[src/rtl/gb_noise_regs.sv]
`default_nettype none
// ============================================================================
//  Module   : gb_noise_regs
//  Purpose  : CPU-visible register file for the Game Boy noise channel
//             (NR41..NR44 at 0xFF20..0xFF23). Decodes bus writes, exposes the
//             stored fields to the channel, generates the one-cycle trigger
//             (start) and length-reload (length_load) pulses, and provides
//             registered read-back with the hardware's unreadable bits forced
//             high.
//  Ports    : clk, reset          - clock, synchronous active-high reset
//             apu_on              - NR52 power bit (0 clears and locks regs)
//             addr/wr/rd/wdata    - CPU bus
//             rdata               - registered read data
//             length .. single    - decoded register fields to the channel
//             start, length_load  - one-cycle pulses to the channel
//             dac_on              - channel DAC enable from NR42[7:3]
//  Revision : 1.0 - initial release
// ============================================================================
module gb_noise_regs (
    input  logic        clk,
    input  logic        reset,
    input  logic        apu_on,
    input  logic [15:0] addr,
    input  logic        wr,
    input  logic        rd,
    input  logic [7:0]  wdata,
    output logic [7:0]  rdata,
    output logic [5:0]  length,
    output logic [3:0]  initial_volume,
    output logic        envelope_increasing,
    output logic [2:0]  num_envelope_sweeps,
    output logic [3:0]  shift_clock_freq,
    output logic        counter_width,
    output logic [2:0]  freq_dividing_ratio,
    output logic        single,
    output logic        start,
    output logic        length_load,
    output logic        dac_on
);

    // Upper 14 address bits shared by 0xFF20..0xFF23
    localparam logic [13:0] REG_BASE = 14'h3FC8;
    localparam logic [1:0]  IDX_NR41 = 2'd0;
    localparam logic [1:0]  IDX_NR42 = 2'd1;
    localparam logic [1:0]  IDX_NR43 = 2'd2;
    localparam logic [1:0]  IDX_NR44 = 2'd3;

    logic [5:0] nr41_q, nr41_d;
    logic [7:0] nr42_q, nr42_d;
    logic [7:0] nr43_q, nr43_d;
    logic       single_q, single_d;
    logic       start_q, start_d;
    logic       length_load_q, length_load_d;
    logic [7:0] rdata_q, rdata_d;

    logic       w_in_range;
    logic       w_wr_ok;
    logic       w_dac_on;
    logic [7:0] w_nr42_vis;
    logic [7:0] w_nr43_vis;
    logic       w_single_vis;
    logic [7:0] w_rd_val;

    assign w_in_range = (addr[15:2] == REG_BASE);
    assign w_wr_ok    = wr && apu_on && w_in_range;
    assign w_dac_on   = |nr42_q[7:3];

    // While powered off the registers are being forced to zero, so reads
    // return the cleared values even in the first powered-off cycle.
    assign w_nr42_vis   = apu_on ? nr42_q   : 8'h00;
    assign w_nr43_vis   = apu_on ? nr43_q   : 8'h00;
    assign w_single_vis = apu_on ? single_q : 1'b0;

    // Read mux works on the stored (pre-write) values, so a same-cycle
    // write and read of one register returns the old contents.
    always_comb begin
        w_rd_val = 8'hFF;
        if (w_in_range) begin
            case (addr[1:0])
                IDX_NR41: w_rd_val = 8'hFF;
                IDX_NR42: w_rd_val = w_nr42_vis;
                IDX_NR43: w_rd_val = w_nr43_vis;
                IDX_NR44: w_rd_val = {1'b1, w_single_vis, 6'b111111};
                default:  w_rd_val = 8'hFF;
            endcase
        end
    end

    always_comb begin
        nr41_d        = nr41_q;
        nr42_d        = nr42_q;
        nr43_d        = nr43_q;
        single_d      = single_q;
        start_d       = 1'b0;
        length_load_d = 1'b0;
        rdata_d       = rdata_q;

        if (rd) begin
            rdata_d = w_rd_val;
        end

        if (!apu_on) begin
            nr41_d   = 6'd0;
            nr42_d   = 8'd0;
            nr43_d   = 8'd0;
            single_d = 1'b0;
        end else if (w_wr_ok) begin
            case (addr[1:0])
                IDX_NR41: begin
                    nr41_d        = wdata[5:0];
                    length_load_d = 1'b1;
                end
                IDX_NR42: nr42_d = wdata;
                IDX_NR43: nr43_d = wdata;
                IDX_NR44: begin
                    single_d = wdata[6];
                    // Only one write per cycle, so NR42 cannot change
                    // alongside an NR44 write: the current DAC state is the
                    // post-write state.
                    start_d  = wdata[7] && w_dac_on;
                end
                default: ;
            endcase
        end
    end

    always_ff @(posedge clk) begin
        if (reset) begin
            nr41_q        <= 6'd0;
            nr42_q        <= 8'd0;
            nr43_q        <= 8'd0;
            single_q      <= 1'b0;
            start_q       <= 1'b0;
            length_load_q <= 1'b0;
            rdata_q       <= 8'h00;
        end else begin
            nr41_q        <= nr41_d;
            nr42_q        <= nr42_d;
            nr43_q        <= nr43_d;
            single_q      <= single_d;
            start_q       <= start_d;
            length_load_q <= length_load_d;
            rdata_q       <= rdata_d;
        end
    end

    // A pulse already scheduled when reset arrives is suppressed for the
    // whole reset cycle, so the channel never sees a trigger that reset
    // was meant to cancel.
    assign start       = start_q && !reset;
    assign length_load = length_load_q && !reset;

    assign rdata               = rdata_q;
    assign length              = nr41_q;
    assign initial_volume      = nr42_q[7:4];
    assign envelope_increasing = nr42_q[3];
    assign num_envelope_sweeps = nr42_q[2:0];
    assign shift_clock_freq    = nr43_q[7:4];
    assign counter_width       = nr43_q[3];
    assign freq_dividing_ratio = nr43_q[2:0];
    assign single              = single_q;
    assign dac_on              = w_dac_on;

endmodule
`default_nettype wire

[config.mk]
export PLATFORM = ihp-sg13g2
export DESIGN_NAME = gb_noise_regs
export DESIGN_NICKNAME = d
export VERILOG_FILES = /design/src/rtl/gb_noise_regs.sv
export SDC_FILE = /design/constraint.sdc
export NUM_CORES = 1
export LEC_CHECK = 0
export BUFFER_PORTS_ARGS = -buffer_cell sg13g2_buf_2
export CELL_PAD_IN_SITES_DETAIL_PLACEMENT = 0
export CELL_PAD_IN_SITES_GLOBAL_PLACEMENT = 2
export CORE_MARGIN = 30
export CORE_UTILIZATION = 33
export DETAILED_ROUTE_END_ITERATION = 8
export GPL_ROUTABILITY_DRIVEN = 0
export PLACE_DENSITY = 0.89
export SLEW_MARGIN = 10
export SYNTH_ARGS = -nofsm -noshare
export SYNTH_HDL_FRONTEND = slang
export SYNTH_SLANG_ARGS = --single-unit
[constraint.sdc]
create_clock -name clk -period 1.12 [get_ports clk]
set_input_delay 0.168 -clock clk [delete_from_list [all_inputs] [get_ports clk]]
set_output_delay 0.168 -clock clk [all_outputs]
set_load 0.05 [all_outputs]
==> reports/metrics.cfg, run 1 <==
[run_status]
outcome = complete, no violations

[floorplanning]
die_area_sq_um = 24500
start_util_pct = 33.8
rows = 25
core_sq_um = 9070
die_h_um = 156
taps = 0
ios = 63
die_w_um = 156

[setup_path]
startpoint_type = flip-flop
cp.arrival_ns = 0.87
crit_type = flip-flop to output port
r2r-start = nr42_q[4]
cp-end-kind = output port
required_ns = 0.95
path_max_fanout = 4
cp-startpoint = nr42_q[4]
r2r_slack_ns = 0.43

[global_route]
grtUsageTotal_pct = 4.15
grt_overflow = 0
grt_pass1_vias = 1564
grt_max_degree = 9
antenna_found_initial = 0
grt_first_pass_wirelength_mm = 10.6

[synth]
synth_ff_type = dfrbpq_1
yosysTopAreaCellShare_pct = 52.7
ys_ff_latch = 33
yosysTopAreaCell = dfrbpq_1
synth.distinct_cells = 22
syn_area_per_cell_sq_um = 18.4
syn_inst = 167
yosysSeqAreaShare_pct = 52.7
ys_warn_count = 1
synth_area_sq_um = 3070
synth_area_leaders = dfrbpq_1, mux2_1, and2_1

[cells_and_area]
layout-drive-gt1-share_pct = 28.1
nNetsFinal = 312
mostFrequentLayoutCells = buf_2, dfrbpq_1, tiehi, and2_1, mux2_1
areaGrowthSynthToFinish_pct = 36.0
final_common_cell = buf_2
num_antenna_cells = 0

[power_and_ir_drop]
p_int_mw = 1.99
switching_power_uw = 405
ir_worst_vdd_mv = 3.41
p_comb_share_pct = 7.4
p_leak_nw = 321
swShare_pct = 16.9
p_per_area_nw_per_um2 = 574
p_seq_share_pct = 67.3
pwr-share-clk_pct = 25.3

[sta]
hold_viol_final = 0
grt_setup_unrepaired = false
drv_fanout = 0
tightest_slew_ns = 0.222
finalCritPeriodShare_pct = 93.0
finClkSkew_ns = 0.00675
min_period_ns = 1.04
drv_slew = 0
maxSlewHeadroom_pct = 91.1
setup_viol = 0
finalSetupTns_ns = 0
worst_slack_ns = 0.0780
clock.fmax_mhz = 960

[min_path]
hold_path_class = input port to flip-flop
worstHoldStart = reset

[drt]
avgViaCountPerCell = 4.83
drt_iter0_drc = 55
drc = 0
drt-metal2-wl_mm = 3.71
vias = 1391
wl_mm = 7.26
dr_wl_metal4_um = 0
first_pass_iters = 4
wl_per_cell_um = 25.2
wl_metal3_mm = 3.55
antenna_left = 0

[clock_tree]
worstSkewPairLatency_ns = 0.23
clockBufferDepth = 2
clkSinkCount = 33
path_clk_slew_ns = 0.04
ctsHtreeMaxLevel = 3
cts_tree = built
holdBufCountCts = 0
cts_buffers = 9
root_buffer = buf_4
cts_setup_buffers = 0
cts.repair.resized = 1

[placed_design]
port_buffers = 62
place_ws_ns = -0.00936
dp_hpwl_mm = 6.10

[flow_run]
maxCapViolCount = 0

[per-layer routing]
layer / vias up / GRT usage [%] / part of all wire, %
Metal1: 808 / - / -
Metal2: 581 / 9.71 / 51
Metal3: 2 / 7.15 / 49
Metal4: 0 / 0 / 0
Metal5: - / 0 / 0
[cell type report]
cell class | instances | area (sq um)
fillers | 588 | 4900
flip-flops and latches | 33 | 1620
multi-input cells | 122 | 1360
repair buffers | 81 | 773
tie cells | 33 | 240
clock buffers | 9 | 131
clock inverters | 7 | 38.1
inverters | 3 | 16.3
[worst paths after layout]
kind	end	cells past startpoint
max	dac_on	3
min	length_load_q	2
max reg2reg	start_q	4
min reg2reg	rdata[3]	2
[power groups by stage]
stage	combinational [mW]	clock [mW]	sequential, mW
6_report	0.177	0.606	1.61
5_1_grt	0.196	0.672	1.61
2_1_floorplan	0.0606	0	1.66
3_3_place_gp	0.177	0	1.63
4_1_cts	0.179	0.628	1.61
3_5_place_dp	0.178	0	1.63
[critical path, stage by stage (launching register included)]
cell and delay, ns:
dfrbpq_1 0.23, nor4_2 0.17, nand2_1 0.10, buf_2 0.15
[state kept, by name, indices dropped and copies added (netlist names)]
signal	cells
nr42_q	8
single	1
length_load_q	1
rdata	8
start_q	1
length	6
nr43_q	8
[kinds of logic (layout without fill, tap and decap cells)]
kind of cell | after synthesis | count (layout) | synth area share (%)
multiplexers | 23 | 23 | 13.6
AND/OR/NAND/NOR | 69 | 69 | 20.9
flip-flops | 33 | 33 | 52.7
other | 1 | 33 | 0.236
buffers and inverters | 11 | 100 | 3.13
AO/OA/AOI/OAI | 30 | 30 | 9.51
[Yosys cell counts, drive strengths merged, types with 4 or more instances]
cell    count
dfrbpq     33
nand2b      5
nor2b       5
a21o        4
a21oi      14
nand3       4
nor4        4
o21ai       9
mux2       23
and2       32
buf         8
nand2      10
[metrics by stage]
step | power, mW | cells | util (%) | hold WS (ns) | instance area [sq um]
floorplan | 1.72 | 199 | - | 0.224 | 3300
finish | 2.40 | 288 | 46.0 | 0.112 | 4170
global placement | 1.81 | 272 | 44.0 | 0.327 | 4000
global route | 2.48 | 288 | 46.0 | 0.0952 | 4170
detailed placement | 1.81 | 272 | 44.0 | 0.322 | 4000
CTS | 2.42 | 288 | 46.0 | 0.107 | 4170
Note: power is estimated with default switching activity, not from simulation.
==> inputs of run 2 (changes only) <==
--- a/config.mk
+++ b/config.mk
@@ -8,11 +8,12 @@
 export BUFFER_PORTS_ARGS = -buffer_cell sg13g2_buf_2
 export CELL_PAD_IN_SITES_DETAIL_PLACEMENT = 0
 export CELL_PAD_IN_SITES_GLOBAL_PLACEMENT = 2
+export CORE_ASPECT_RATIO = 1.75
 export CORE_MARGIN = 30
 export CORE_UTILIZATION = 33
 export DETAILED_ROUTE_END_ITERATION = 8
 export GPL_ROUTABILITY_DRIVEN = 0
-export PLACE_DENSITY = 0.89
+export PLACE_DENSITY = 0.87
 export SLEW_MARGIN = 10
 export SYNTH_ARGS = -nofsm -noshare
 export SYNTH_HDL_FRONTEND = slang
==> run 2 against run 1 <==
Utilization down 0.064 points. Worst hold slack better by 0.00061 ns. Total power barely moved. Critical path depth is the same. Clock power about the same. Global-route usage grew 0.092 points. Wire length grew 2.0%. Die area increased by 1.9%. Fmax is 2.4% higher. Combinational power barely moved. Sequential share of layout area grew 0.19 points.
==> reports/metrics.cfg, run 2 (synthesized netlist as in run 1, its figures left out) <==
[drt]
wl_mm = 7.41  ; was 7.26 mm
antenna_left = 0  ; unchanged
wl_metal3_mm = 2.68  ; was 3.55 mm
avgViaCountPerCell = 4.78  ; was 4.83
dr_wl_metal4_um = 0  ; unchanged
vias = 1376  ; was 1,391
drt_iter0_drc = 38  ; was 55
wl_per_cell_um = 25.7  ; was 25.2 um
first_pass_iters = 4  ; unchanged
drt-metal2-wl_mm = 4.72  ; was 3.71 mm
drc = 0  ; unchanged

[cells_and_area]
nFillCells = 589  ; was 588
utilization_pct = 46.0  ; about the same
fin_area_sq_um = 4150  ; was 4170 sq um
nNetsFinal = 312  ; unchanged
num_antenna_cells = 0  ; unchanged
seq_area_sq_um = 1620  ; unchanged
layout-drive-gt1-share_pct = 27.8  ; was 28.1%
final_common_cell = buf_2  ; unchanged
multi_input_comb_area_sq_um = 1350  ; was 1360 sq um
areaGrowthSynthToFinish_pct = 35.3  ; was 36.0%
mostFrequentLayoutCells = buf_2, dfrbpq_1, tiehi, and2_1, mux2_1  ; unchanged
final_cells = 288  ; unchanged

[clock_tree]
cts_setup_buffers = 0  ; unchanged
clkSinkCount = 33  ; unchanged
path_clk_slew_ns = 0.04  ; about the same
cts_buffers = 9  ; unchanged
cts.repair.resized = 0  ; was 1
cts_tree = built  ; unchanged
ctsHtreeMaxLevel = 3  ; unchanged
clockBufferDepth = 2  ; unchanged
worstSkewPairLatency_ns = 0.22  ; was 0.23 ns
holdBufCountCts = 0  ; unchanged
root_buffer = buf_4  ; unchanged

[placed_design]
dpl.cell_count = 272  ; unchanged
placed_cell_area_sq_um = 3990  ; was 4000 sq um
port_buffers = 62  ; unchanged
place_ws_ns = 0.000324  ; was -0.00936 ns
dp_hpwl_mm = 6.28  ; was 6.10 mm

[sta]
finalSetupTns_ns = 0  ; unchanged
maxSlewHeadroom_pct = 91.4  ; was 91.1%
drv_slew = 0  ; unchanged
hold_viol_final = 0  ; unchanged
grt_setup_unrepaired = false  ; unchanged
finClkSkew_ns = 0.00163  ; was 0.00675 ns
tightest_slew_ns = 0.216  ; was 0.222 ns
clock.fmax_mhz = 983  ; was 960 MHz
setup_viol = 0  ; unchanged
drv_fanout = 0  ; unchanged
hold_ws_ns = 0.112  ; about the same
min_period_ns = 1.02  ; was 1.04 ns
finalCritPeriodShare_pct = 90.9  ; was 93.0%
worst_slack_ns = 0.102  ; was 0.0780 ns

[run_status]
outcome = complete, no violations  ; unchanged

[min_path]
hold_path_class = input port to flip-flop  ; unchanged
holdPathStages = 2  ; unchanged

[setup_path]
crit_cells = 3  ; unchanged
path_cells = nor4_1, nand2_1, buf_2  ; was nor4_2, nand2_1, buf_2
cpMaxStageDelayCell = dfrbpq_1  ; unchanged
timing.reg2reg.worst_path_depth = 4  ; unchanged
path_max_fanout = 4  ; unchanged
crit_family = simple AND/OR/NAND/NOR gates  ; unchanged
crit_buf_inv = 1  ; unchanged
required_ns = 0.95  ; about the same
slowest_delay_ns = 0.21  ; was 0.23 ns
startpoint_type = flip-flop  ; unchanged
cp-end-kind = output port  ; unchanged
crit_type = flip-flop to output port  ; unchanged
cp.arrival_ns = 0.85  ; was 0.87 ns

[floorplanning]
core_sq_um = 9040  ; was 9070 sq um
rows = 33  ; was 25
die_h_um = 188  ; was 156 um
die_w_um = 133  ; was 156 um
start_util_pct = 34.0  ; was 33.8%
taps = 0  ; unchanged
ios = 63  ; unchanged
die_area_sq_um = 24900  ; was 24,500 sq um

[power_and_ir_drop]
p_leak_nw = 319  ; was 321 nW
finalPower_mw = 2.40  ; about the same
ir_worst_vdd_mv = 7.32  ; was 3.41 mV
p_per_area_nw_per_um2 = 577  ; was 574 nW/um^2

[global_route]
grtUsageTotal_pct = 4.24  ; was 4.15%
grt_max_degree = 9  ; unchanged
antenna_found_initial = 0  ; unchanged
grt_overflow = 0  ; unchanged
grt_first_pass_wirelength_mm = 11.0  ; was 10.6 mm
grt_pass1_vias = 1495  ; was 1,564

[flow_run]
maxCapViolCount = 0  ; unchanged

==> run 2: cell types whose count changed in the layout (fill, tap and decap cells not counted) <==
cell / previous run / this run
buf_8: 3 / 2
nor4_1: 1 / 2
buf_4: 12 / 13
nor4_2: 3 / 2
==> run 2: area by class of cell <==
type | instances | area share [%]
Tie cell | 33 | 5.76
Timing Repair Buffer | 81 | 18.4
Clock inverter | 7 | 0.917
Sequential cell | 33 | 38.9
Clock buffer | 9 | 3.14
Inverter | 3 | 0.393
Multi-Input combinational cell | 122 | 32.5
==> run 2: path summary, 6_finish.rpt <==
path             start  slack (ns)       endpoint
max          nr42_q[3]        0.10         dac_on
min              reset        0.11  length_load_q
max reg2reg  nr42_q[6]        0.46       rdata[6]
min reg2reg   rdata[2]        0.33       rdata[2]
==> run 2: worst register-to-register path: cells and delay by family, from the launching register on <==
kind	cells	stage delay, ns
buf+inv	1	0.07
flops	1	0.21
compound gates	3	0.26
==> run 2: report_power, final <==
group / internal, mW / switching, mW
clock: 0.313 / 0.296
combinational: 0.0684 / 0.106
sequential: 1.61 / 0.00571
total: 1.99 / 0.408
==> run 2: metal layers <==
metal,vias up,global-route usage (%),part of all wire (%)
Metal2,561,12.2,64
Metal4,0,0,0
Metal1,815,-,-
Metal5,-,0,0
Metal3,0,5.47,36
